This run uses the ASAP7 PDK with modified .lib files. The gates' delay, capacitance and power values were changed, so the results differ from those of the original ASAP7. The other PDK files (.lef, .gds, wire RC) are unchanged.

[src/rtl/tlk2711_tx_cmd_mq.sv]
// tlk2711_tx_cmd_mq: descriptor-queued TX frame sequencer issuing DataMover read commands per packet
module tlk2711_tx_cmd_mq #(
  parameter int NUM_CH = 4,
  parameter int QDEPTH = 8,
  parameter int PKT_BYTES = 2048,
  localparam int CH_W = (NUM_CH > 1) ? $clog2(NUM_CH) : 1,
  localparam int LVL_W = $clog2(QDEPTH) + 1,
  localparam int TAIL_W = $clog2(PKT_BYTES)
) (
  input  logic              i_clk,
  input  logic              i_soft_rst,
  input  logic [31:0]       i_reg_wdata,
  input  logic [11:0]       i_reg_waddr,
  input  logic              i_reg_wen,
  input  logic              i_reg_ren,
  input  logic [11:0]       i_reg_raddr,
  output logic [31:0]       o_reg_rdata,
  output logic              o_reg_valid,
  output logic [2:0]        o_mode,
  output logic              o_mode_set,
  output logic              o_mode_rst,
  input  logic [2:0]        i_mode,
  input  logic              i_dma_rdcmd_ready,
  output logic [71:0]       o_dma_rdcmd_data,
  output logic              o_dma_rdcmd_valid,
  output logic [31:0]       o_packet_body,
  output logic [TAIL_W-1:0] o_packet_tail,
  output logic [CH_W-1:0]   o_send_ch,
  output logic              o_send_start,
  input  logic              i_tx_done,
  output logic              o_busy
);
  localparam int PW = $clog2(QDEPTH);
  localparam logic [22:0] PKT = 23'(PKT_BYTES);
  typedef enum logic [2:0] {IDLE, LOAD, START, CMD, WAIT_DONE} state_t;
  state_t state;
  logic [31:0] q_addr [QDEPTH];
  logic [22:0] q_len [QDEPTH];
  logic [CH_W-1:0] q_ch [QDEPTH];
  logic [PW-1:0] wr_ptr, rd_ptr;
  logic [LVL_W-1:0] level;
  logic [31:0] desc_addr, cur_addr, frame_cnt, status, rd_mux;
  logic [22:0] desc_len, rem, btt;
  logic ovf, bad_len, bad_ch, done_pend, eof;
  logic wr_ctrl, push, full, empty, len_bad, ch_bad, do_push, do_pop, flush, clr;
  assign wr_ctrl = i_reg_wen && i_reg_waddr == 12'h000;
  assign push = i_reg_wen && i_reg_waddr == 12'h00c;
  assign full = level == LVL_W'(QDEPTH);
  assign empty = level == '0;
  assign len_bad = desc_len == '0;
  assign ch_bad = 32'(i_reg_wdata[3:0]) >= NUM_CH;
  assign do_push = push && !len_bad && !ch_bad && !full;
  assign do_pop = state == LOAD && !empty;
  assign flush = wr_ctrl && i_reg_wdata[16];
  assign clr = wr_ctrl && i_reg_wdata[17];
  assign btt = rem > PKT ? PKT : rem;
  assign eof = rem <= PKT;
  assign o_busy = state != IDLE;
  // Command fields are derived from the live frame counters; gating keeps the bus quiet when idle.
  assign o_dma_rdcmd_data = o_dma_rdcmd_valid ?
    {4'd0, 4'(o_send_ch), cur_addr, 1'b0, eof, 6'd0, 1'b1, btt} : '0;
  always_comb begin
    status = '0;
    status[2:0] = i_mode;
    status[8] = o_busy;
    status[9] = full;
    status[10] = empty;
    status[16 +: LVL_W] = level;
    status[24] = ovf;
    status[25] = bad_len;
    status[26] = bad_ch;
    rd_mux = i_reg_raddr == 12'h004 ? desc_addr :
             i_reg_raddr == 12'h008 ? {9'd0, desc_len} :
             i_reg_raddr == 12'h010 ? status :
             i_reg_raddr == 12'h014 ? frame_cnt : '0;
  end
  always_ff @(posedge i_clk)
    if (do_push) begin
      q_addr[wr_ptr] <= desc_addr;
      q_len[wr_ptr] <= desc_len;
      q_ch[wr_ptr] <= i_reg_wdata[CH_W-1:0];
    end
  always_ff @(posedge i_clk) begin
    if (i_soft_rst) begin
      state <= IDLE;
      o_reg_rdata <= '0;
      o_reg_valid <= 1'b0;
      o_mode <= '0;
      o_mode_set <= 1'b0;
      o_mode_rst <= 1'b0;
      o_dma_rdcmd_valid <= 1'b0;
      o_packet_body <= '0;
      o_packet_tail <= '0;
      o_send_ch <= '0;
      o_send_start <= 1'b0;
      wr_ptr <= '0;
      rd_ptr <= '0;
      level <= '0;
      desc_addr <= '0;
      desc_len <= '0;
      cur_addr <= '0;
      rem <= '0;
      frame_cnt <= '0;
      ovf <= 1'b0;
      bad_len <= 1'b0;
      bad_ch <= 1'b0;
      done_pend <= 1'b0;
    end else begin
      o_reg_valid <= i_reg_ren;
      o_reg_rdata <= i_reg_ren ? rd_mux : '0;
      o_mode <= wr_ctrl ? i_reg_wdata[2:0] : o_mode;
      o_mode_set <= wr_ctrl && i_reg_wdata[8];
      o_mode_rst <= wr_ctrl && i_reg_wdata[9];
      if (i_reg_wen && i_reg_waddr == 12'h004) desc_addr <= i_reg_wdata;
      if (i_reg_wen && i_reg_waddr == 12'h008) desc_len <= i_reg_wdata[22:0];
      ovf <= clr ? 1'b0 : ovf | (push && full);
      bad_len <= clr ? 1'b0 : bad_len | (push && len_bad);
      bad_ch <= clr ? 1'b0 : bad_ch | (push && ch_bad);
      wr_ptr <= wr_ptr + PW'(do_push);
      rd_ptr <= flush ? wr_ptr : rd_ptr + PW'(do_pop);
      level <= flush ? '0 : level + LVL_W'(do_push) - LVL_W'(do_pop);
      if (state == CMD && i_tx_done) done_pend <= 1'b1;
      case (state)
        IDLE: if (!empty) state <= LOAD;
        LOAD:
          if (empty) state <= IDLE;
          else begin
            o_packet_body <= 32'(q_len[rd_ptr] >> TAIL_W);
            o_packet_tail <= q_len[rd_ptr][TAIL_W-1:0];
            o_send_ch <= q_ch[rd_ptr];
            cur_addr <= q_addr[rd_ptr];
            rem <= q_len[rd_ptr];
            o_send_start <= 1'b1;
            state <= START;
          end
        START: begin
          o_send_start <= 1'b0;
          o_dma_rdcmd_valid <= 1'b1;
          state <= CMD;
        end
        CMD:
          if (i_dma_rdcmd_ready) begin
            cur_addr <= cur_addr + 32'(btt);
            rem <= rem - btt;
            if (eof) begin
              o_dma_rdcmd_valid <= 1'b0;
              state <= WAIT_DONE;
            end
          end
        WAIT_DONE:
          if (done_pend || i_tx_done) begin
            frame_cnt <= frame_cnt + 32'd1;
            done_pend <= 1'b0;
            state <= IDLE;
          end
        default: state <= IDLE;
      endcase
    end
  end
endmodule
[config.mk]
export PLATFORM = asap7
export DESIGN_NAME = tlk2711_tx_cmd_mq
export DESIGN_NICKNAME = d
export VERILOG_FILES = /design/src/rtl/tlk2711_tx_cmd_mq.sv
export SDC_FILE = /design/constraint.sdc
export NUM_CORES = 1
export LEC_CHECK = 0
export ABC_AREA = 1
export BC_NLDM_LIB_FILES = /design/modified/asap7sc7p5t_AO_RVT_FF_nldm_211120.lib /design/modified/asap7sc7p5t_INVBUF_RVT_FF_nldm_220122.lib /design/modified/asap7sc7p5t_OA_RVT_FF_nldm_211120.lib /design/modified/asap7sc7p5t_SIMPLE_RVT_FF_nldm_211120.lib /design/modified/asap7sc7p5t_SEQ_RVT_FF_nldm_220123.lib
export BUFFER_PORTS_ARGS = -buffer_cell BUFx2_ASAP7_75t_R
export CAP_MARGIN = 10
export CORE_ASPECT_RATIO = 0.75
export CORE_MARGIN = 1
export CORE_UTILIZATION = 64
export CORNER = BC
export DETAILED_ROUTE_END_ITERATION = 12
export GPL_TIMING_DRIVEN = 0
export PLACE_DENSITY = 0.85
export SYNTH_ARGS = -nofsm -noshare
export SYNTH_HDL_FRONTEND = slang
export SYNTH_SLANG_ARGS = --single-unit
[constraint.sdc]
# times in ps, capacitances in fF
create_clock -name i_clk -period 1090 [get_ports i_clk]
set_clock_uncertainty 10 [all_clocks]
set_input_delay 218 -clock i_clk [delete_from_list [all_inputs] [get_ports i_clk]]
set_output_delay 218 -clock i_clk [all_outputs]
set_load 2 [all_outputs]
[asap7_excerpts/config.mk]
# From asap7/config.mk (excerpt)
# A value set with ?= is a default, which the design's own settings replace.
export DONT_USE_CELLS          = *x1p*_ASAP7* *xp*_ASAP7*
export DONT_USE_CELLS          += SDF* ICG*
export MIN_ROUTING_LAYER       ?= M2
export MIN_CLK_ROUTING_LAYER   ?= M4
export MAX_ROUTING_LAYER       ?= M7
[asap7_excerpts/tech.lef]
# From asap7/lef/asap7_tech_1x_201209.lef (excerpt)
LAYER M2
  TYPE ROUTING ;
  DIRECTION HORIZONTAL ;
  WIDTH 0.018 ;
  PITCH 0.045 0.036 ;
END M2
LAYER M3
  TYPE ROUTING ;
  DIRECTION VERTICAL ;
  PITCH 0.036 ;
  WIDTH 0.018 ;
END M3
LAYER M4
  TYPE ROUTING ;
  DIRECTION HORIZONTAL ;
  PITCH 0.048 ;
  WIDTH 0.024 ;
END M4
LAYER M5
  TYPE ROUTING ;
  DIRECTION VERTICAL ;
  PITCH 0.048 ;
  WIDTH 0.024 ;
END M5
LAYER M6
  TYPE ROUTING ;
  DIRECTION HORIZONTAL ;
  PITCH 0.064 ;
  WIDTH 0.032 ;
END M6
LAYER M7
  TYPE ROUTING ;
  DIRECTION VERTICAL ;
  PITCH 0.064 ;
  WIDTH 0.032 ;
  TYPE ROUTING ;
  DIRECTION VERTICAL ;
END M7
# From asap7/lef/asap7sc7p5t_28_R_1x_220121a.lef (excerpt)
SITE asap7sc7p5t
  CLASS CORE ;
  SIZE 0.054 BY 0.270 ;
END asap7sc7p5t
[asap7_excerpts/setRC.tcl]
# From asap7/setRC.tcl (excerpt)
# Resistance in kohm and capacitance in fF, per um of wire. Final timing uses extracted values instead.
set_layer_rc -layer M2 -resistance 4.62311E-02 -capacitance 1.84542E-01
set_layer_rc -layer M3 -resistance 3.63251E-02 -capacitance 1.53955E-01
set_layer_rc -layer M4 -resistance 2.03083E-02 -capacitance 1.89434E-01
set_layer_rc -layer M5 -resistance 1.93005E-02 -capacitance 1.71593E-01
set_layer_rc -layer M6 -resistance 1.18619E-02 -capacitance 1.76146E-01
set_layer_rc -layer M7 -resistance 1.25311E-02 -capacitance 1.47030E-01
set_wire_rc -signal -resistance 3.23151E-02 -capacitance 1.73323E-01
set_wire_rc -clock -resistance 5.13971E-02 -capacitance 1.44549E-01
[asap7_excerpts/modified/cells.lib]
/* Modified .lib (not the original ASAP7 values) */
/* An excerpt, not the whole library; the values are the modified ones that the flow read. Cells:
   for some kinds of gate, the type with the most instances after synthesis (run 1). It also covers
   part of the worst setup path after synthesis (run 1). Delay tables are given for some arcs of
   that path, cut to the rows and columns near its slews and loads. Further tables are examples,
   with their first few index points only. Units and nominal conditions, the same in each file, are
   given once. Other cells, attributes and tables are omitted. */
/* /design/modified/asap7sc7p5t_AO_RVT_FF_nldm_211120.lib (modified) */
library (asap7sc7p5t_AO_RVT_FF_nldm_211120) {
  delay_model : table_lookup;
  capacitive_load_unit (1,ff);
  leakage_power_unit : "1pW";
  time_unit : "1ps";
  voltage_unit : "1V";
  nom_voltage : 0.77;
  lu_table_template (delay_template_7x7_x1) {
    variable_1 : input_net_transition;
    variable_2 : total_output_net_capacitance;
  }
  power_lut_template (power_template_7x7_x1) {
    variable_1 : input_transition_time;
    variable_2 : total_output_net_capacitance;
  }
  cell (AO21x1_ASAP7_75t_R) {
    area : 0.08748;
    leakage_power () {
      value : 138.606;
    }
    pin (Y) {
      direction : output;
      function : "(A1 * A2) + (B)";
      timing () {
        related_pin : "A1";
        timing_sense : positive_unate;
        timing_type : combinational;
        cell_rise (delay_template_7x7_x1) {
          index_1 ("5, 10");
          index_2 ("0.72, 1.44, 2.88");
          values ( \
            "20.181, 23.904, 30.5724", \
            "21.618, 25.347, 32.0066" \
          );
        }
      }
      internal_power () {
        related_pin : "B";
        when : "(!A1 * !A2)";
        rise_power (power_template_7x7_x1) {
          index_1 ("5, 10");
          index_2 ("0.72, 1.44, 2.88");
          values ( \
            "0.130791, 0.136944, 0.14228", \
            "0.124511, 0.129574, 0.135097" \
          );
        }
      }
    }
    pin (A1) {
      direction : input;
      capacitance : 0.75021;
    }
    pin (A2) {
      direction : input;
      capacitance : 0.767349;
    }
    pin (B) {
      direction : input;
      capacitance : 0.7677;
    }
  }
}
/* /design/modified/asap7sc7p5t_INVBUF_RVT_FF_nldm_220122.lib (modified) */
library (asap7sc7p5t_INVBUF_RVT_FF_nldm_211120) {
  lu_table_template (delay_template_7x7_x1) {
    variable_1 : input_net_transition;
    variable_2 : total_output_net_capacitance;
  }
  cell (BUFx2_ASAP7_75t_R) {
    area : 0.0729;
    leakage_power () {
      value : 107.853;
    }
    pin (Y) {
      direction : output;
      function : "A";
      timing () {
        related_pin : "A";
        timing_sense : positive_unate;
        timing_type : combinational;
        cell_rise (delay_template_7x7_x1) {
          index_1 ("5, 10, 20");
          index_2 ("1.44, 2.88");
          values ( \
            "11.8064, 13.9341", \
            "13.225, 15.3473", \
            "15.7391, 17.8482" \
          );
        }
      }
    }
    pin (A) {
      direction : input;
      capacitance : 0.605894;
    }
  }
  cell (INVx1_ASAP7_75t_R) {
    area : 0.04374;
    leakage_power () {
      value : 45.0104;
    }
    pin (Y) {
      direction : output;
      function : "!A";
      timing () {
        related_pin : "A";
        timing_sense : negative_unate;
        timing_type : combinational;
        cell_rise (delay_template_7x7_x1) {
          index_1 ("20, 40");
          index_2 ("2.88, 5.76");
          values ( \
            "14.7884, 21.7837", \
            "19.7254, 28.1599" \
          );
        }
      }
    }
    pin (A) {
      direction : input;
      capacitance : 0.936691;
    }
  }
}
/* /design/modified/asap7sc7p5t_OA_RVT_FF_nldm_211120.lib (modified) */
library (asap7sc7p5t_OA_RVT_FF_nldm_211120) {
  lu_table_template (delay_template_7x7_x1) {
    variable_1 : input_net_transition;
    variable_2 : total_output_net_capacitance;
  }
  power_lut_template (power_template_7x7_x1) {
    variable_1 : input_transition_time;
    variable_2 : total_output_net_capacitance;
  }
  cell (OA21x2_ASAP7_75t_R) {
    area : 0.10206;
    pin (Y) {
      direction : output;
      function : "(A1 * B) + (A2 * B)";
      timing () {
        related_pin : "A1";
        timing_sense : positive_unate;
        timing_type : combinational;
        cell_fall (delay_template_7x7_x1) {
          index_1 ("10, 20");
          index_2 ("1.44, 2.88");
          values ( \
            "19.8612, 22.5897", \
            "22.2802, 25.0003" \
          );
        }
      }
    }
    pin (A1) {
      direction : input;
      capacitance : 0.847149;
    }
    pin (A2) {
      direction : input;
      capacitance : 0.888431;
    }
    pin (B) {
      direction : input;
      capacitance : 0.87176;
    }
  }
  cell (OAI21x1_ASAP7_75t_R) {
    area : 0.11664;
    leakage_power () {
      value : 173.992;
    }
    pin (Y) {
      direction : output;
      function : "(!A1 * !A2) + (!B)";
      internal_power () {
        related_pin : "B";
        when : "(!A1 * A2)";
        rise_power (power_template_7x7_x1) {
          index_1 ("5, 10");
          index_2 ("0.72, 1.44, 2.88");
          values ( \
            "0.318315, 0.32447, 0.33303", \
            "0.310941, 0.314655, 0.322503" \
          );
        }
      }
    }
    pin (A1) {
      direction : input;
      capacitance : 1.69772;
    }
    pin (A2) {
      direction : input;
      capacitance : 1.47812;
    }
    pin (B) {
      direction : input;
      capacitance : 1.88908;
    }
  }
}
/* /design/modified/asap7sc7p5t_SIMPLE_RVT_FF_nldm_211120.lib (modified) */
library (asap7sc7p5t_SIMPLE_RVT_FF_nldm_250407) {
  lu_table_template (delay_template_7x7) {
    variable_1 : input_net_transition;
    variable_2 : total_output_net_capacitance;
  }
  cell (AND3x1_ASAP7_75t_R) {
    area : 0.08748;
    cell_leakage_power : 90.92;
    leakage_power () {
      value : 90.92;
    }
    pin (Y) {
      direction : output;
      function : "(A * B * C)";
      timing () {
        related_pin : "B";
        timing_sense : positive_unate;
        timing_type : combinational;
        cell_rise (delay_template_7x7) {
          index_1 ("20, 40");
          index_2 ("1.44, 2.88");
          values ( \
            "31.5108, 37.8473", \
            "35.4452, 41.9265" \
          );
        }
      }
    }
    pin (A) {
      direction : input;
      capacitance : 0.829719;
    }
    pin (B) {
      direction : input;
      capacitance : 0.777808;
    }
    pin (C) {
      direction : input;
      capacitance : 0.81968;
    }
  }
  cell (FAx1_ASAP7_75t_R) {
    area : 0.20412;
    cell_leakage_power : 199.239;
    leakage_power () {
      value : 199.239;
    }
    pin (CON) {
      direction : output;
      function : "(!A * !B) + (!A * !CI) + (!B * !CI)";
      timing () {
        related_pin : "A";
        timing_sense : negative_unate;
        timing_type : combinational;
        cell_rise (delay_template_7x7) {
          index_1 ("5, 10, 20");
          index_2 ("0.72, 1.44, 2.88");
          values ( \
            "18.4004, 23.3521, 33.1465", \
            "20.1745, 25.1428, 34.9664", \
            "23.4199, 28.388, 38.2363" \
          );
        }
      }
    }
    pin (SN) {
      direction : output;
      function : "(A * B * !CI) + (A * !B * CI) + (!A * B * CI) + (!A * !B * !CI)";
    }
    pin (A) {
      direction : input;
      capacitance : 2.41107;
    }
    pin (B) {
      direction : input;
      capacitance : 2.64554;
    }
    pin (CI) {
      direction : input;
      capacitance : 1.94852;
    }
  }
  cell (NAND2x1_ASAP7_75t_R) {
    area : 0.08748;
    cell_leakage_power : 129.25;
    leakage_power () {
      value : 129.25;
    }
    pin (Y) {
      direction : output;
      function : "(!A) + (!B)";
      timing () {
        related_pin : "B";
        timing_sense : negative_unate;
        timing_type : combinational;
        cell_rise (delay_template_7x7) {
          index_1 ("5, 10");
          index_2 ("1.44, 2.88, 5.76, 11.52");
          values ( \
            "9.64202, 14.2416, 23.1566, 40.7624", \
            "11.503, 16.1126, 25.0902, 42.7523" \
          );
        }
      }
    }
    pin (A) {
      direction : input;
      capacitance : 1.25162;
    }
    pin (B) {
      direction : input;
      capacitance : 1.25344;
    }
  }
  cell (NOR2x1_ASAP7_75t_R) {
    area : 0.08748;
    cell_leakage_power : 82.1125;
    leakage_power () {
      value : 82.1125;
    }
    pin (Y) {
      direction : output;
      function : "(!A * !B)";
      timing () {
        related_pin : "B";
        timing_sense : negative_unate;
        timing_type : combinational;
        cell_rise (delay_template_7x7) {
          index_1 ("5, 10, 20, 40");
          index_2 ("0.72, 1.44, 2.88, 5.76");
          values ( \
            "6.51061, 8.64956, 12.7749, 20.8721", \
            "8.01232, 10.2788, 14.4378, 22.5653", \
            "9.93944, 12.9737, 17.8416, 26.0094", \
            "12.5213, 16.4653, 22.8214, 32.7982" \
          );
        }
      }
    }
    pin (A) {
      direction : input;
      capacitance : 1.26375;
    }
    pin (B) {
      direction : input;
      capacitance : 1.28086;
    }
  }
  cell (OR2x2_ASAP7_75t_R) {
    area : 0.08748;
    cell_leakage_power : 137.771;
    leakage_power () {
      value : 137.771;
    }
    pin (Y) {
      direction : output;
      function : "(A) + (B)";
      timing () {
        related_pin : "B";
        timing_sense : positive_unate;
        timing_type : combinational;
        cell_fall (delay_template_7x7) {
          index_1 ("20, 40");
          index_2 ("1.44, 2.88");
          values ( \
            "27.1758, 30.3695", \
            "33.2161, 36.5262" \
          );
        }
      }
    }
    pin (A) {
      direction : input;
      capacitance : 0.574119;
    }
    pin (B) {
      direction : input;
      capacitance : 0.572042;
    }
  }
  cell (TIELOx1_ASAP7_75t_R) {
    area : 0.04374;
    cell_leakage_power : 2.61614;
    leakage_power () {
      value : 2.61614;
    }
    pin (L) {
      direction : output;
      function : "0";
    }
  }
  cell (XOR2x2_ASAP7_75t_R) {
    area : 0.16038;
    cell_leakage_power : 247.62;
    leakage_power () {
      value : 247.62;
    }
    pin (Y) {
      direction : output;
      function : "(A * !B) + (!A * B)";
      timing () {
        related_pin : "A";
        timing_sense : non_unate;
        timing_type : combinational;
        cell_rise (delay_template_7x7) {
          index_1 ("5, 10, 20");
          index_2 ("1.44, 2.88");
          values ( \
            "27.461, 30.5343", \
            "29.2053, 32.2836", \
            "32.239, 35.3198" \
          );
        }
      }
    }
    pin (A) {
      direction : input;
      capacitance : 1.22487;
    }
    pin (B) {
      direction : input;
      capacitance : 1.33054;
    }
  }
}
/* /design/modified/asap7sc7p5t_SEQ_RVT_FF_nldm_220123.lib (modified) */
library (asap7sc7p5t_SEQ_RVT_FF_nldm_220123) {
  lu_table_template (delay_template_7x7) {
    variable_1 : input_net_transition;
    variable_2 : total_output_net_capacitance;
  }
  power_lut_template (passive_power_template_7x1) {
    variable_1 : input_transition_time;
  }
  cell (DFFHQNx1_ASAP7_75t_R) {
    area : 0.2916;
    leakage_power () {
      value : 182.345;
    }
    pin (QN) {
      direction : output;
      function : "IQN";
      timing () {
        related_pin : "CLK";
        timing_sense : non_unate;
        timing_type : rising_edge;
        cell_rise (delay_template_7x7) {
          index_1 ("5, 10");
          index_2 ("0.72, 1.44, 2.88");
          values ( \
            "56.3707, 61.934, 71.0299", \
            "58.9974, 64.4942, 73.6006" \
          );
        }
      }
    }
    pin (CLK) {
      direction : input;
      capacitance : 0.53767;
      internal_power () {
        when : "(!D * !QN)";
        fall_power (passive_power_template_7x1) {
          index_1 ("5, 10");
          values ( \
            "0.715339, 0.709565" \
          );
        }
      }
    }
    pin (D) {
      direction : input;
      capacitance : 0.639991;
    }
    ff (IQN,IQNN) {
      clocked_on : "CLK";
      next_state : "!D";
    }
  }
}
Results with the modified .lib:
; Use of the excerpt's cells after synthesis (run 1)
[synth_cell_usage]
columns = cell_type, count, area_um2
row1 = AO21x1, 1025, 89.667
row2 = DFFHQNx1, 680, 198.288
row3 = INVx1, 484, 21.170
row4 = OAI21x1, 432, 50.388
row5 = BUFx2, 392, 28.577
row6 = NAND2x1, 299, 26.157
row7 = NOR2x1, 293, 25.632
row8 = OA21x2, 146, 14.901
row9 = AND3x1, 90, 7.873
row10 = XOR2x2, 17, 2.726
row11 = OR2x2, 10, 0.875
row12 = FAx1, 1, 0.204
row13 = TIELOx1, 1, 0.044
row14 = other types (27), 350, 40.314
row15 = all cells, 4220, 506.815

; Cell delays on the worst setup path before layout (run 1)
; No wires, ideal clock.
[synth_path_start]
path_kind = input port to flip-flop
port_arrival_ps = 218.0
[synth_arcs]
columns = cell_type, arc, edges, input_transition_ps, output_load_fF, cell_delay_ps, out_arrival_ps
row1 = INVx1, A -> Y, rise -> fall, 0.0, 1.25, 4.1, 222.1
row2 = NAND2x1, B -> Y, fall -> rise, 6.2, 3.89, 17.8, 239.9
row3 = AND3x1, B -> Y, rise -> rise, 39.1, 2.59, 40.5, 280.4
row4 = AND3x1, A -> Y, rise -> rise, 29.0, 2.50, 38.8, 319.2
row5 = NAND2x1, B -> Y, rise -> fall, 28.1, 3.44, 19.3, 338.4
row6 = INVx1, A -> Y, fall -> rise, 26.1, 2.98, 16.6, 355.0
row7 = NAND3x1, A -> Y, rise -> fall, 21.6, 3.34, 17.4, 372.5
row8 = NOR2x1, B -> Y, fall -> rise, 25.9, 4.33, 23.7, 396.2
row9 = NAND2x1, B -> Y, rise -> fall, 38.0, 3.81, 22.7, 418.8
row10 = NOR2x1, B -> Y, fall -> rise, 30.5, 4.84, 26.7, 445.5
row11 = NAND2x1, B -> Y, rise -> fall, 38.3, 4.22, 24.0, 469.5
row12 = OR2x2, B -> Y, fall -> fall, 32.5, 2.33, 33.0, 502.5
row13 = OA21x2, A1 -> Y, fall -> fall, 14.2, 1.28, 20.6, 523.1
row14 = NOR2x1, B -> Y, fall -> rise, 9.8, 0.64, 7.7, 530.8
[synth_capture]
arrival_time_ps = 530.8
required_time_ps = 1054.3
setup_slack_ps = 523.5

Results with the modified .lib:
==> results.md, run 1 <==
- The flow ran to the end, and the final reports show no timing, DRC or antenna violations.
- The kind of path behind the tightest hold check is register to register.
- Yosys instantiated no cell more often than AO21x1_ASAP7_75t_R.
- The total internal power is 1.138 mW.
- The first global-routing pass estimated between 20000 and 25000 microns of wire.
- Summing all flip-flop and latch instances after layout gives 198.3 sq um.
- In this run the critical register-to-register path is captured at q_addr[3][30].
- The I/O pin count is between 200 and 250.
- The number of port buffers is 175.
- In this run, synthesis produced a sequential element count of 680.
- The clock net sink count is 680.
- At the end of the flow, the number of nets in the layout was approximately 4500.
- Synthesis produced a netlist whose cell count is 4220.
- Summed over all instances, the cell type with the most area after synthesis is DFFHQNx1_ASAP7_75t_R.
- The via count of the first global-routing pass is 32890.
- The primary flip-flop cell chosen by synthesis mapping is DFFHQNx1_ASAP7_75t_R.
- The cell count of the worst reg-to-reg path is 15.
- The maximum ir drop on the vdd rail is 1667 uV.
- Sorting the synthesized cells by area gives the leading types as DFFHQNx1_ASAP7_75t_R, AO21x1_ASAP7_75t_R, OAI21x1_ASAP7_75t_R.
- The congestion estimate from routability-driven global placement came to between 0.6 and 0.7.
- The maximum buffer depth of the clock tree is 3.
- The worst setup path is captured at an output port.
- Dividing the detail-routed via count by the number of cells gives 8.324.
- In this run the worst setup path begins at rem[19].
- Of all flip-flops after synthesis, the portion carrying an async set or reset was 0.
- In the finished design, the share of the clock period the worst path needs comes to 0.5836.
- The pin count of the biggest net entering global routing is 30.
- Subtracting the final worst setup slack from the clock period gives 636.1 ps.
- The CTS clock-pin slew for the worst setup and hold paths is 17 ps.
- The first detailed-routing pass took 4 iterations.
- By count the netlist is led by AO21x1_ASAP7_75t_R, DFFHQNx1_ASAP7_75t_R, INVx1_ASAP7_75t_R.
- The total routed wirelength is 14190 microns.
- The highest attainable clock frequency is 1572 MHz.
- In this run the cell area of the synthesized design comes to 506.8 sq um.
- Row generation in the floorplan step produced 89 rows.
- The number of clock buffers added by TritonCTS is 31.
- The root buffer cell is BUFx8_ASAP7_75t_R.
- The cell area power density is 2806 mW/mm^2.
- The critical path ends at o_dma_rdcmd_data[7].
- The post-route setup TNS is 0 ps.
- The violation count after the first detailed-routing iteration is around 1100.
- The switching part of the total power is 0.2486.
- The multi-input combinational cell area is approximately 260 sq um.
- The via count is a little under 40000.
- Setup violations remaining at the end of the flow were counted as 0.
- The reported net switching power is approximately 0.38 mW.
- The register-to-register setup slack is around 540 ps.
- The floorplan die area is about 910 sq um.
- For this design, the CTS-stage hold fixing added 0 buffers.
- The height of the die is 26.37 microns.
- Setup repair after global routing left no endpoint under its margin.
- The half-perimeter wire length after detailed placement is 11310 microns.
- The combinational group share of total power is 0.023.
- The total area inside the core boundary comes to 779.9 sq um.
- Of the total power, the clock network draws 0.372.
- Once the clock tree was built, the resizer swapped 0 gates to a different size.
- In this run the horizontal extent of the chip is 34.49 microns.
- For the worst-skew pair, the clock arrives at the later sink with an insertion delay of 81 ps.
- The number of setup buffers added after CTS is 0.
- Prior to clock tree synthesis, the placed netlist has a worst setup slack of ~440 ps.
- The overall overflow remaining after global route is 0.
- The max-slew violation count is 0.
- In this run the number of H-tree levels came out at 1.
- The hold violation total from the final report is 0.
- At the pin with the least slew margin, the transition time is 94.79 ps.
- The startpoint class of the critical path is a register.
- The total of warnings raised by yosys is 1.
- The number of fillers in the final layout is 4160.
- The number of antenna diodes is 0.
- The share of cells above drive strength 1 is 0.2209.
- The register share of total power is 0.605.
- For this run, the total global-route usage over all layers was measured as 0.1797.
- Headroom to the max-slew limit came out at 0.7038.
- The kind of critical path is register to output port.
- Of the synthesized area, sequential elements account for 0.3912.
- In the routed design, unresolved DRC markers number 0.
- Setup slack on the critical path of the routed design comes to 453.9 ps.
- Dividing the detail-routed wire length by the instance count gives 3.007 microns.
- The total of max-cap violations is 0.
- Once detail routing completed, the nets flagged for antenna violations numbered 0.
- The synthesized area per cell is 0.1201 sq um.
- For the worst setup path, the data arrival time is 408 ps.
- In this run the static leakage power is 581.0 nW.
- The growth of design area from synthesis to finish is 6.525%.
- The top cell type's share of synthesized area is 0.3912.
- The initial cell density of the core is 0.6499.
- For this run, the number of standard cells in the final layout without fillers is 4718.
- STA puts the critical path data required time at 862 ps.
- TritonCTS built the clock tree.
- In this run, distinct cell masters in the synthesized netlist total 40.
- The maximum fanout along the worst path is 10.
- In this run the critical register-to-register path is launched from level[1].
- The placed cell count is about 4700.
[per-stage QoR]
step | area [sq um] | power (mW) | utilization | hold WS (ps)
after floorplan | 508.7 | 0.9751 | - | 55.18
after global placement | 528.0 | 0.9862 | 0.6770 | 58.04
after detailed placement | 528.0 | 0.9865 | 0.6770 | 58.72
after CTS | 539.9 | 1.510 | 0.6923 | 59.04
after global routing | 539.9 | 1.533 | 0.6923 | 59.96
final | 539.9 | 1.515 | 0.6923 | 59.69
[metal layers]
metal,routed length [microns],track usage
M2,4731,0.4448
M3,6005,0.3182
M4,3117,0.1023
M5,284,0.02178
M6,35,0.0002042
M7,10,0
[cells by family after synthesis]
| logic type | after synthesis | synth area share |
|---|---|---|
| compound gates | 1724 | 0.3352 |
| xor+xnor | 23 | 0.007336 |
| fa+ha+maj | 1 | 0.0004028 |
| buf+inv | 910 | 0.1045 |
| flops | 680 | 0.3912 |
| other cells | 1 | 0.00008630 |
| simple gates | 881 | 0.1612 |
[sequential cells by signal, indices dropped and copies added, names as in the netlist, 4 cells and up]
register / cells
cur_addr: 32
o_packet_tail: 11
o_packet_body: 12
rem: 23
o_reg_rdata: 32
level: 4
q_len: 184
q_addr: 256
desc_len: 23
frame_cnt: 32
q_ch: 16
desc_addr: 32
[worst min path at each step]
stage | from | to | slack [ps] | depth (start not counted)
after floorplan | bad_len | bad_len | 55 | 2
after global placement | q_addr[7][2] | q_addr[7][2] | 58 | 2
after detailed placement | q_ch[7][1] | q_ch[7][1] | 59 | 2
after CTS | desc_addr[18] | q_addr[0][18] | 59 | 2
after global routing | desc_addr[25] | q_addr[5][25] | 60 | 2
final | q_addr[7][30] | q_addr[7][30] | 60 | 2
[layout make-up]
class                   count  area share
flip-flops and latches    680      0.3673
repair buffers            175     0.02363
clock inverters            19    0.003133
clock buffers              38     0.01896
well taps                 223     0.01204
inverters                 494     0.04029
multi-input cells        2629      0.4733
tie cells                  44    0.003565
plain buffers             416     0.05782
[power by group through the flow]
stage	logic [mW]	registers [mW]	clock network (mW)
after floorplan	0.0225	0.953	0
after global placement	0.0336	0.953	0
after detailed placement	0.0338	0.953	0
after CTS	0.0339	0.920	0.556
after global routing	0.0356	0.917	0.581
final	0.0344	0.917	0.563
[layout by cell type, fill, tap and decap left out, drive strengths merged]
cell,synthesis,layout
NOR2,309,309
OA21,146,146
AO22,8,8
OR2,10,10
OAI22,3,3
AO221,2,2
AOI21,31,31
INV,494,512
AND5,5,5
FA,1,1
OA22,3,3
NAND3,18,18
OR4,9,9
OA211,39,39
OR3,5,5
XNOR2,4,4
AND3,90,90
CKINVDC,0,1
BUF,416,629
OR5,3,3
NAND2,312,312
NOR3,13,13
AO21,1025,1025
AND2,86,86
DFFHQN,680,680
TIELO,1,44
AO32,20,20
XOR2,19,19
AOI22,14,14
AND4,21,21
AOI211,1,1
OAI21,432,432
[worst max-delay path, cell delays in order, from the launching register on]
cell,delay [ps]
DFFHQNx1_ASAP7_75t_R,95
NAND2x2_ASAP7_75t_R,33
NOR2x1_ASAP7_75t_R,14
NAND2x1_ASAP7_75t_R,20
NOR2x2_ASAP7_75t_R,22
OAI21x1_ASAP7_75t_R,27
BUFx6f_ASAP7_75t_R,26
NOR2x1_ASAP7_75t_R,16
BUFx2_ASAP7_75t_R,25
AND2x2_ASAP7_75t_R,27
BUFx2_ASAP7_75t_R,14
Power figures use the tool's default switching activity.
==> inputs of run 2 (changes only) <==
--- a/config.mk
+++ b/config.mk
@@ -11,11 +11,11 @@
 export CAP_MARGIN = 10
 export CORE_ASPECT_RATIO = 0.75
 export CORE_MARGIN = 1
-export CORE_UTILIZATION = 64
+export CORE_UTILIZATION = 62
 export CORNER = BC
 export DETAILED_ROUTE_END_ITERATION = 12
 export GPL_TIMING_DRIVEN = 0
-export PLACE_DENSITY = 0.85
+export PLACE_DENSITY = 0.83
 export SYNTH_ARGS = -nofsm -noshare
 export SYNTH_HDL_FRONTEND = slang
 export SYNTH_SLANG_ARGS = --single-unit
==> constraint.sdc (replaced) <==
# times in ps, capacitances in fF
create_clock -name i_clk -period 590 [get_ports i_clk]
set_clock_uncertainty 10 [all_clocks]
set_input_delay 118 -clock i_clk [delete_from_list [all_inputs] [get_ports i_clk]]
set_output_delay 118 -clock i_clk [all_outputs]
set_load 2 [all_outputs]
Results with the modified .lib:
==> run 2 against run 1 <==
Compared with the run above: hold slack got worse by 20 ps; power is 84% higher; clock power grew 83%; setup slack worse by 400 ps; largest cell class unchanged.
==> results.md, run 2 (same netlist as run 1, synthesis figures left out) <==
- The run finished with clean final reports.
- The post-route setup TNS is 0 ps (unchanged).
- The height of the die was 26.76 microns (+1.5%).
- The initial cell density of the core is 0.6262 (-0.02366).
- The worst hold slack came to 39.51 ps (-20.18 ps).
- The highest attainable clock frequency is 1848 MHz.
- The floorplan die area came to 937.0 sq um (+3.0%).
- The final critical-path share of the clock period is 0.9171.
- The utilization of the core after routing is 0.6671 (-0.02513).
- The share of cells above drive strength 1 is 0.2206 (-0.0003468).
- The actual transition at the worst max-transition pin is 94.47 ps (-0.3178 ps).
- The top cell types in the final layout, fill and taps aside, are AO21x1_ASAP7_75t_R, DFFHQNx1_ASAP7_75t_R, BUFx2_ASAP7_75t_R, INVx1_ASAP7_75t_R, OAI21x1_ASAP7_75t_R.
- The leakage power of the design is 580.7 nW (about the same).
- TritonCTS built the clock tree.
- The final period demand of the worst path is 541.1 ps.
- The number of port buffers is 175 (unchanged).
- The post-place instance area is 528.1 sq um (about the same).
- The CTS clock-pin slew for the worst setup and hold paths is 17 ps (about the same).
- The pin count of the biggest net entering global routing is 30 (unchanged).
- The total power of the final layout is 2.786 mW (+84%).
- In this run the clock root is driven by a BUFx8_ASAP7_75t_R.
- The final setup slack of the worst path came to 48.94 ps (-404.9 ps).
- The endpoint of the worst register-to-register path is q_addr[3][28].
- The average routed wire per standard cell was 3.015 microns (+0.26%).
- In this run the worst setup path begins at level[1].
- The worst setup path is of the register to register kind.
- The standard-cell row count is 91 (+2.2%).
- The number of nets at the end of the flow came to 4537 (unchanged).
- The number of antenna diodes is 0 (unchanged).
- The number of fillers in the final layout is 4377 (+5.2%).
- The violation count after the first detailed-routing iteration is 1064 (-1.1%).
- The required time of the critical path is 637 ps (-225 ps).
- The hold-critical path depth is 2 (unchanged).
- The clock net sink count is 680 (unchanged).
- The final instance count without filler cells is 4721 (+0.064%).
- The number of instances resized during post-cts repair is 0 (unchanged).
- The type of element capturing the critical path is a register.
- The worst max-slew margin expressed relative to the limit is 0.7048 (+0.0009930).
- The startpoint of the worst register-to-register path is level[1].
- The count of unresolved DRC violations after routing is 0 (unchanged).
- The kind of path behind the tightest hold check is input pin to register.
- The wire length of the first global-routing pass is 20200 microns (+0.49%).
- The half-perimeter wire length after detailed placement was 11380 microns (+0.67%).
- The maximum ir drop on the vdd rail is 2771 uV (+66%).
- The total of max-cap violations came to 0 (unchanged).
- The insertion delay of the later-clocked pin in the worst-skew pair is 82 ps (about the same).
- The number of H-tree levels is 1 (unchanged).
- The TritonCTS buffer count came to 31 (unchanged).
- The multi-input combinational cell area is 255.5 sq um (unchanged).
- The cell area power density is 5159 mW/mm^2 (+84%).
- The number of flip-flops in the largest register came to 256 (unchanged).
- Setup repair after global routing left no endpoint under its margin.
- The setup-violating endpoint count in the final report is 0 (unchanged).
- The number of buffers added to fix hold violations after cts is 0 (unchanged).
- The placed cell count is 4666 (+0.11%).
- The remaining antenna violation count after routing is 0 (unchanged).
- The hold violation total from the final report is 0 (unchanged).
- The I/O pin count is 223 (unchanged).
- The post-CTS setup repair buffer count is 0 (unchanged).
- The standard cell core area came to 809.3 sq um (+3.8%).
- The maximum buffer depth of the clock tree came to 3 (unchanged).
- The total area of sequential cells is 198.3 sq um (unchanged).
- The start point of the worst hold path is i_reg_wdata[9].
- The global placer's final weighted congestion came to 0.6666 (-1.4%).
- The worst setup slack after placement is 43.58 ps (-397.2 ps).
- The via count of the first global-routing pass came to 33080 (+0.58%).
- The width of the die came to 35.01 microns (+1.5%).
- The total routed wirelength was 14230 microns (+0.32%).
- The library cell used most frequently in the layout, excluding fill and tap cells, is AO21x1_ASAP7_75t_R.
- The cell area after layout was 539.9 sq um (about the same).
- The endpoint arrival time on the critical path is 588 ps (+180 ps).
- The via count is 39010 (-0.66%).
- The path with the worst hold slack has its endpoint at o_mode_rst.
- The overall overflow remaining after global route is 0 (unchanged).
- The max-slew violation count is 0 (unchanged).
- The number of detailed-routing iterations run before antenna repair came to 4 (unchanged).
- q_addr holds more flip-flops than any other register.
- The overall global routing resource usage was 0.1770 (-0.002731).
- The growth of design area from synthesis to finish is 6.536% (about the same).
- The maximum fanout along the worst path was 10 (unchanged).
- The cell count of the worst reg-to-reg path is 15 (unchanged).
- The number of vias per cell after detailed routing is 8.264 (-0.73%).
- The largest registers in the layout are q_addr: 256 flops, q_len: 184 flops.
- The worst setup path is launched from a register.
- The register-to-register setup slack was 49 ps (-492 ps).
## run 2: changes by cell type in the layout (fill, tap and decap cells not counted)
cell	delta
BUFx2_ASAP7_75t_R	-1
CKINVDCx6p67_ASAP7_75t_R	+1
INVx2_ASAP7_75t_R	+6
INVx3_ASAP7_75t_R	-1
BUFx4f_ASAP7_75t_R	-1
INVx4_ASAP7_75t_R	-6
## run 2: area by class of cell
type	count	share of cell area
Clock buffer	36	0.01860
Inverter	494	0.04029
Clock inverter	19	0.003321
Tap cell	228	0.01231
Timing Repair Buffer	175	0.02363
Buffer	416	0.05781
Tie cell	44	0.003564
Sequential cell	680	0.3672
Multi-Input combinational cell	2629	0.4732
## run 2: worst max-delay path, cell delays in order (launching register included)
cell and delay (ps):
DFFHQNx1_ASAP7_75t_R 81, INVx1_ASAP7_75t_R 25, NOR2x1_ASAP7_75t_R 23, AND3x1_ASAP7_75t_R 55
INVx1_ASAP7_75t_R 13, NAND2x1_ASAP7_75t_R 15, INVx1_ASAP7_75t_R 7, AND3x1_ASAP7_75t_R 45
AND2x2_ASAP7_75t_R 61, NAND2x1_ASAP7_75t_R 29, OR2x2_ASAP7_75t_R 30, BUFx2_ASAP7_75t_R 21
BUFx3_ASAP7_75t_R 24, BUFx2_ASAP7_75t_R 37, NAND2x1_ASAP7_75t_R 19, OAI21x1_ASAP7_75t_R 9
## run 2: routing by layer
metal / up-vias / global-route usage / routed length (microns)
M2: 20620 / 0.4310 / 4757
M4: 363 / 0.09925 / 3083
M3: 3716 / 0.3173 / 5998
M1: 14270 / - / -
M7: - / 0 / 0
M6: 2 / 0.001254 / 58
M5: 44 / 0.02413 / 335
## run 2: power by group
| part | switching [mW] | internal (mW) | leakage (nW) | total, mW |
|---|---|---|---|---|
| registers | 0.000858 | 1.69 | 116 | 1.69 |
| clock network | 0.643 | 0.385 | 13.6 | 1.03 |
| logic | 0.0451 | 0.0182 | 451 | 0.0637 |
| total | 0.688 | 2.10 | 581 | 2.79 |
## run 2: worst max-delay path by stage
stage                                      to  slack (ps)  depth (start not counted)
after detailed placement        q_addr[3][28]          44                         15
after floorplan                 frame_cnt[27]         124                         14
final                           q_addr[3][28]          49                         15
after global routing            q_addr[3][28]          36                         15
after global placement          q_addr[3][28]          48                         15
after CTS                 o_dma_rdcmd_data[4]          59                          9
==> inputs of run 3 (changes only) <==
--- a/config.mk
+++ b/config.mk
@@ -14,7 +14,6 @@
 export CORE_UTILIZATION = 62
 export CORNER = BC
 export DETAILED_ROUTE_END_ITERATION = 12
-export GPL_TIMING_DRIVEN = 0
 export PLACE_DENSITY = 0.83
 export SYNTH_ARGS = -nofsm -noshare
 export SYNTH_HDL_FRONTEND = slang
Results with the modified .lib:
==> run 3 against run 2 <==
Compared with the run above: setup slack gained 14 ps; via count decreased by 6.1%; largest cell class unchanged; cell count decreased by 6.4%; global-route usage decreased by 2.3 points; non-clock buffer count fell by 303; clock-buffer cell count rose by 5.
==> results.md, run 3 (same netlist as run 1, synthesis figures left out) <==
- The routed length on M4 came to 2390 microns (-22%).
- The average routed wire per standard cell is 2.806 microns (-6.9%).
- The maximum ir drop on the vdd rail is 3482 uV (+26%).
- The clock net sink count came to 680 (unchanged).
- The M2 routed wirelength after detailed routing came to 4463 microns (-6.2%).
- The floorplan die area is 937.0 sq um (unchanged).
- Setup repair after global routing left no endpoint under its margin.
- The total of max-cap violations is 0 (unchanged).
- In the layout the commonest cells are AO21x1_ASAP7_75t_R, DFFHQNx1_ASAP7_75t_R, INVx1_ASAP7_75t_R, OAI21x1_ASAP7_75t_R, NAND2x1_ASAP7_75t_R.
- The cell area after layout came to 521.2 sq um (-3.5%).
- The number of fillers in the final layout is 4135 (-5.5%).
- The pin count of the biggest net entering global routing is 100 (+230%).
- The number of detailed-routing iterations run before antenna repair came to 7 (+3).
- The maximum fanout along the worst path is 12 (+2).
- The final instance count without filler cells was 4419 (-6.4%).
- The critical path in this run is classified as register to output port.
- The leakage power of the design came to 558.3 nW (-3.9%).
- The growth of design area from synthesis to finish is 2.834%.
- The standard-cell row count is 91 (unchanged).
- The highest metal layer used by the detailed router is M7.
- The overall global routing resource usage was 0.1544 (-0.02258).
- The initial cell density of the core is 0.6262 (unchanged).
- The insertion delay of the later-clocked pin in the worst-skew pair is 82 ps (about the same).
- The post-place instance area is 508.8 sq um (-3.7%).
- The setup-violating endpoint count in the final report is 0 (unchanged).
- The multi-input combinational cell area was 256.2 sq um (+0.27%).
- The width of the die is 35.01 microns (unchanged).
- The number of buffers added to fix hold violations after cts came to 0 (unchanged).
- The startpoint class of the critical path is a register.
- The number of port buffers is 178 (+1.7%).
- The worst max-slew margin expressed relative to the limit was 0.1018 (-0.6030).
- The worst hold slack came to 40.49 ps (+0.9835 ps).
- The post-route setup TNS is 0 ps (unchanged).
- The cell area power density is 5358 mW/mm^2 (+3.9%).
- In this run the worst hold path is classified as input pin to register.
- TritonCTS built the clock tree.
- The count of unresolved DRC violations after routing is 0 (unchanged).
- The overall overflow remaining after global route is 0 (unchanged).
- The number of flip-flops in the largest register is 256 (unchanged).
- The final period demand of the worst path is 526.7 ps (-14.38 ps).
- The violation count after the first detailed-routing iteration is 1113 (+4.6%).
- The max-slew violation count is 0 (unchanged).
- The number of nets at the end of the flow is 4234 (-6.7%).
- The total routed wirelength was 12400 microns (-13%).
- The leading cell type in the layout, fill and taps excluded is AO21x1_ASAP7_75t_R.
- The number of H-tree levels came to 1 (unchanged).
- The global placer's final weighted congestion came to 0.6145 (-7.8%).
- The routed wire length on M3 is 5306 microns (-12%).
- The maximum buffer depth of the clock tree was 3 (unchanged).
- The I/O pin count was 223 (unchanged).
- The largest register by flop count is q_addr.
- The number of vias per cell after detailed routing was 8.291 (+0.32%).
- The final critical-path share of the clock period was 0.8927 (-0.02437).
- The height of the die is 26.76 microns (unchanged).
- The remaining antenna violation count after routing came to 0 (unchanged).
- The total area of sequential cells is 198.4 sq um (about the same).
- The standard cell core area was 809.3 sq um (unchanged).
- The placed cell count was 4361 (-6.5%).
- The utilization of the core after routing came to 0.6440 (-0.02319).
- The required time of the critical path is 462 ps (-175 ps).
- The final setup slack of the worst path is 63.32 ps (+14.38 ps).
- The hold violation total from the final report is 0 (unchanged).
- The endpoint arrival time on the critical path is 399 ps (-189 ps).
- The number of antenna diodes is 0 (unchanged).
- The highest attainable clock frequency is 1899 MHz (+2.7%).
- Clock tree synthesis selected as its root buffer the cell BUFx8_ASAP7_75t_R.
- In the final layout, the registers with the most flip-flops are q_addr: 256 flops, q_len: 184 flops.
- The actual transition at the worst max-transition pin is 287.4 ps (+193.0 ps).
- The CTS clock-pin slew for the worst setup and hold paths was 16 ps (-2 ps).
- The total power of the final layout is 2.793 mW (+0.24%).
- The half-perimeter wire length after detailed placement came to 8826 microns (-22%).
- The type of element capturing the critical path is an output port.
- The worst setup slack after placement is 67.28 ps (+23.70 ps).
- The via count of the first global-routing pass is 31210 (-5.6%).
- The share of cells above drive strength 1 is 0.1687 (-0.05187).
- The run finished with clean final reports.
- The via count is 36640 (-6.1%).
- The TritonCTS buffer count is 31 (unchanged).
- The wire length of the first global-routing pass is 18130 microns (-10%).
[run 3: cell types whose count changed in the layout (fill, tap and decap cells not counted), moves of 4 or more]
cell and delta:
NAND2x2_ASAP7_75t_R +4, DFFHQNx1_ASAP7_75t_R -4, NAND2x1_ASAP7_75t_R -4, BUFx2_ASAP7_75t_R -386, BUFx3_ASAP7_75t_R +76, INVx1_ASAP7_75t_R -5
BUFx6f_ASAP7_75t_R +16
[run 3: final cells by class]
type                    count  area share
clock inverters            15    0.003245
flip-flops and latches    680      0.3807
clock buffers              41     0.02014
repair buffers            288     0.04594
multi-input cells        2629      0.4916
well taps                 228     0.01276
tie cells                  44    0.003693
inverters                 494     0.04196
[run 3: final timing paths]
kind | start | endpoint | slack, ps | depth (start not counted)
worst max-delay path | rem[20] | o_dma_rdcmd_data[1] | 63 | 9
worst min-delay path | i_reg_wdata[9] | o_mode_rst | 40 | 2
worst max register to register | rem[0] | cur_addr[15] | 81 | 17
worst min register to register | desc_len[17] | q_len[5][17] | 56 | 2
[run 3: what timing repair did]
action / 4_1_cts / 5_1_grt
setup endpoints to repair: 0 / 11
setup buffers: 0 / 2
resized for setup: 0 / 0
[run 3: critical path, cell delays in order, from the launching register on]
cell                  delay, ps
DFFHQNx1_ASAP7_75t_R         98
NAND2x2_ASAP7_75t_R          30
NOR2x1_ASAP7_75t_R           14
NAND2x1_ASAP7_75t_R          20
NOR2x2_ASAP7_75t_R           22
OAI21x1_ASAP7_75t_R          17
BUFx3_ASAP7_75t_R            18
NOR2x1_ASAP7_75t_R           33
AND2x2_ASAP7_75t_R           50
BUFx2_ASAP7_75t_R            16
[run 3: layer usage]
layer,GRT usage,vias up
M2,0.3949,19500
M5,0.01572,14
M6,0,2
M7,0,-
M4,0.07035,253
M1,-,13660
M3,0.2781,3209
[run 3: where the power goes]
part           total, mW  switching (mW)  internal [mW]
logic             0.0539          0.0396         0.0139
clock network       1.04           0.647          0.396
registers           1.70        0.000966           1.69
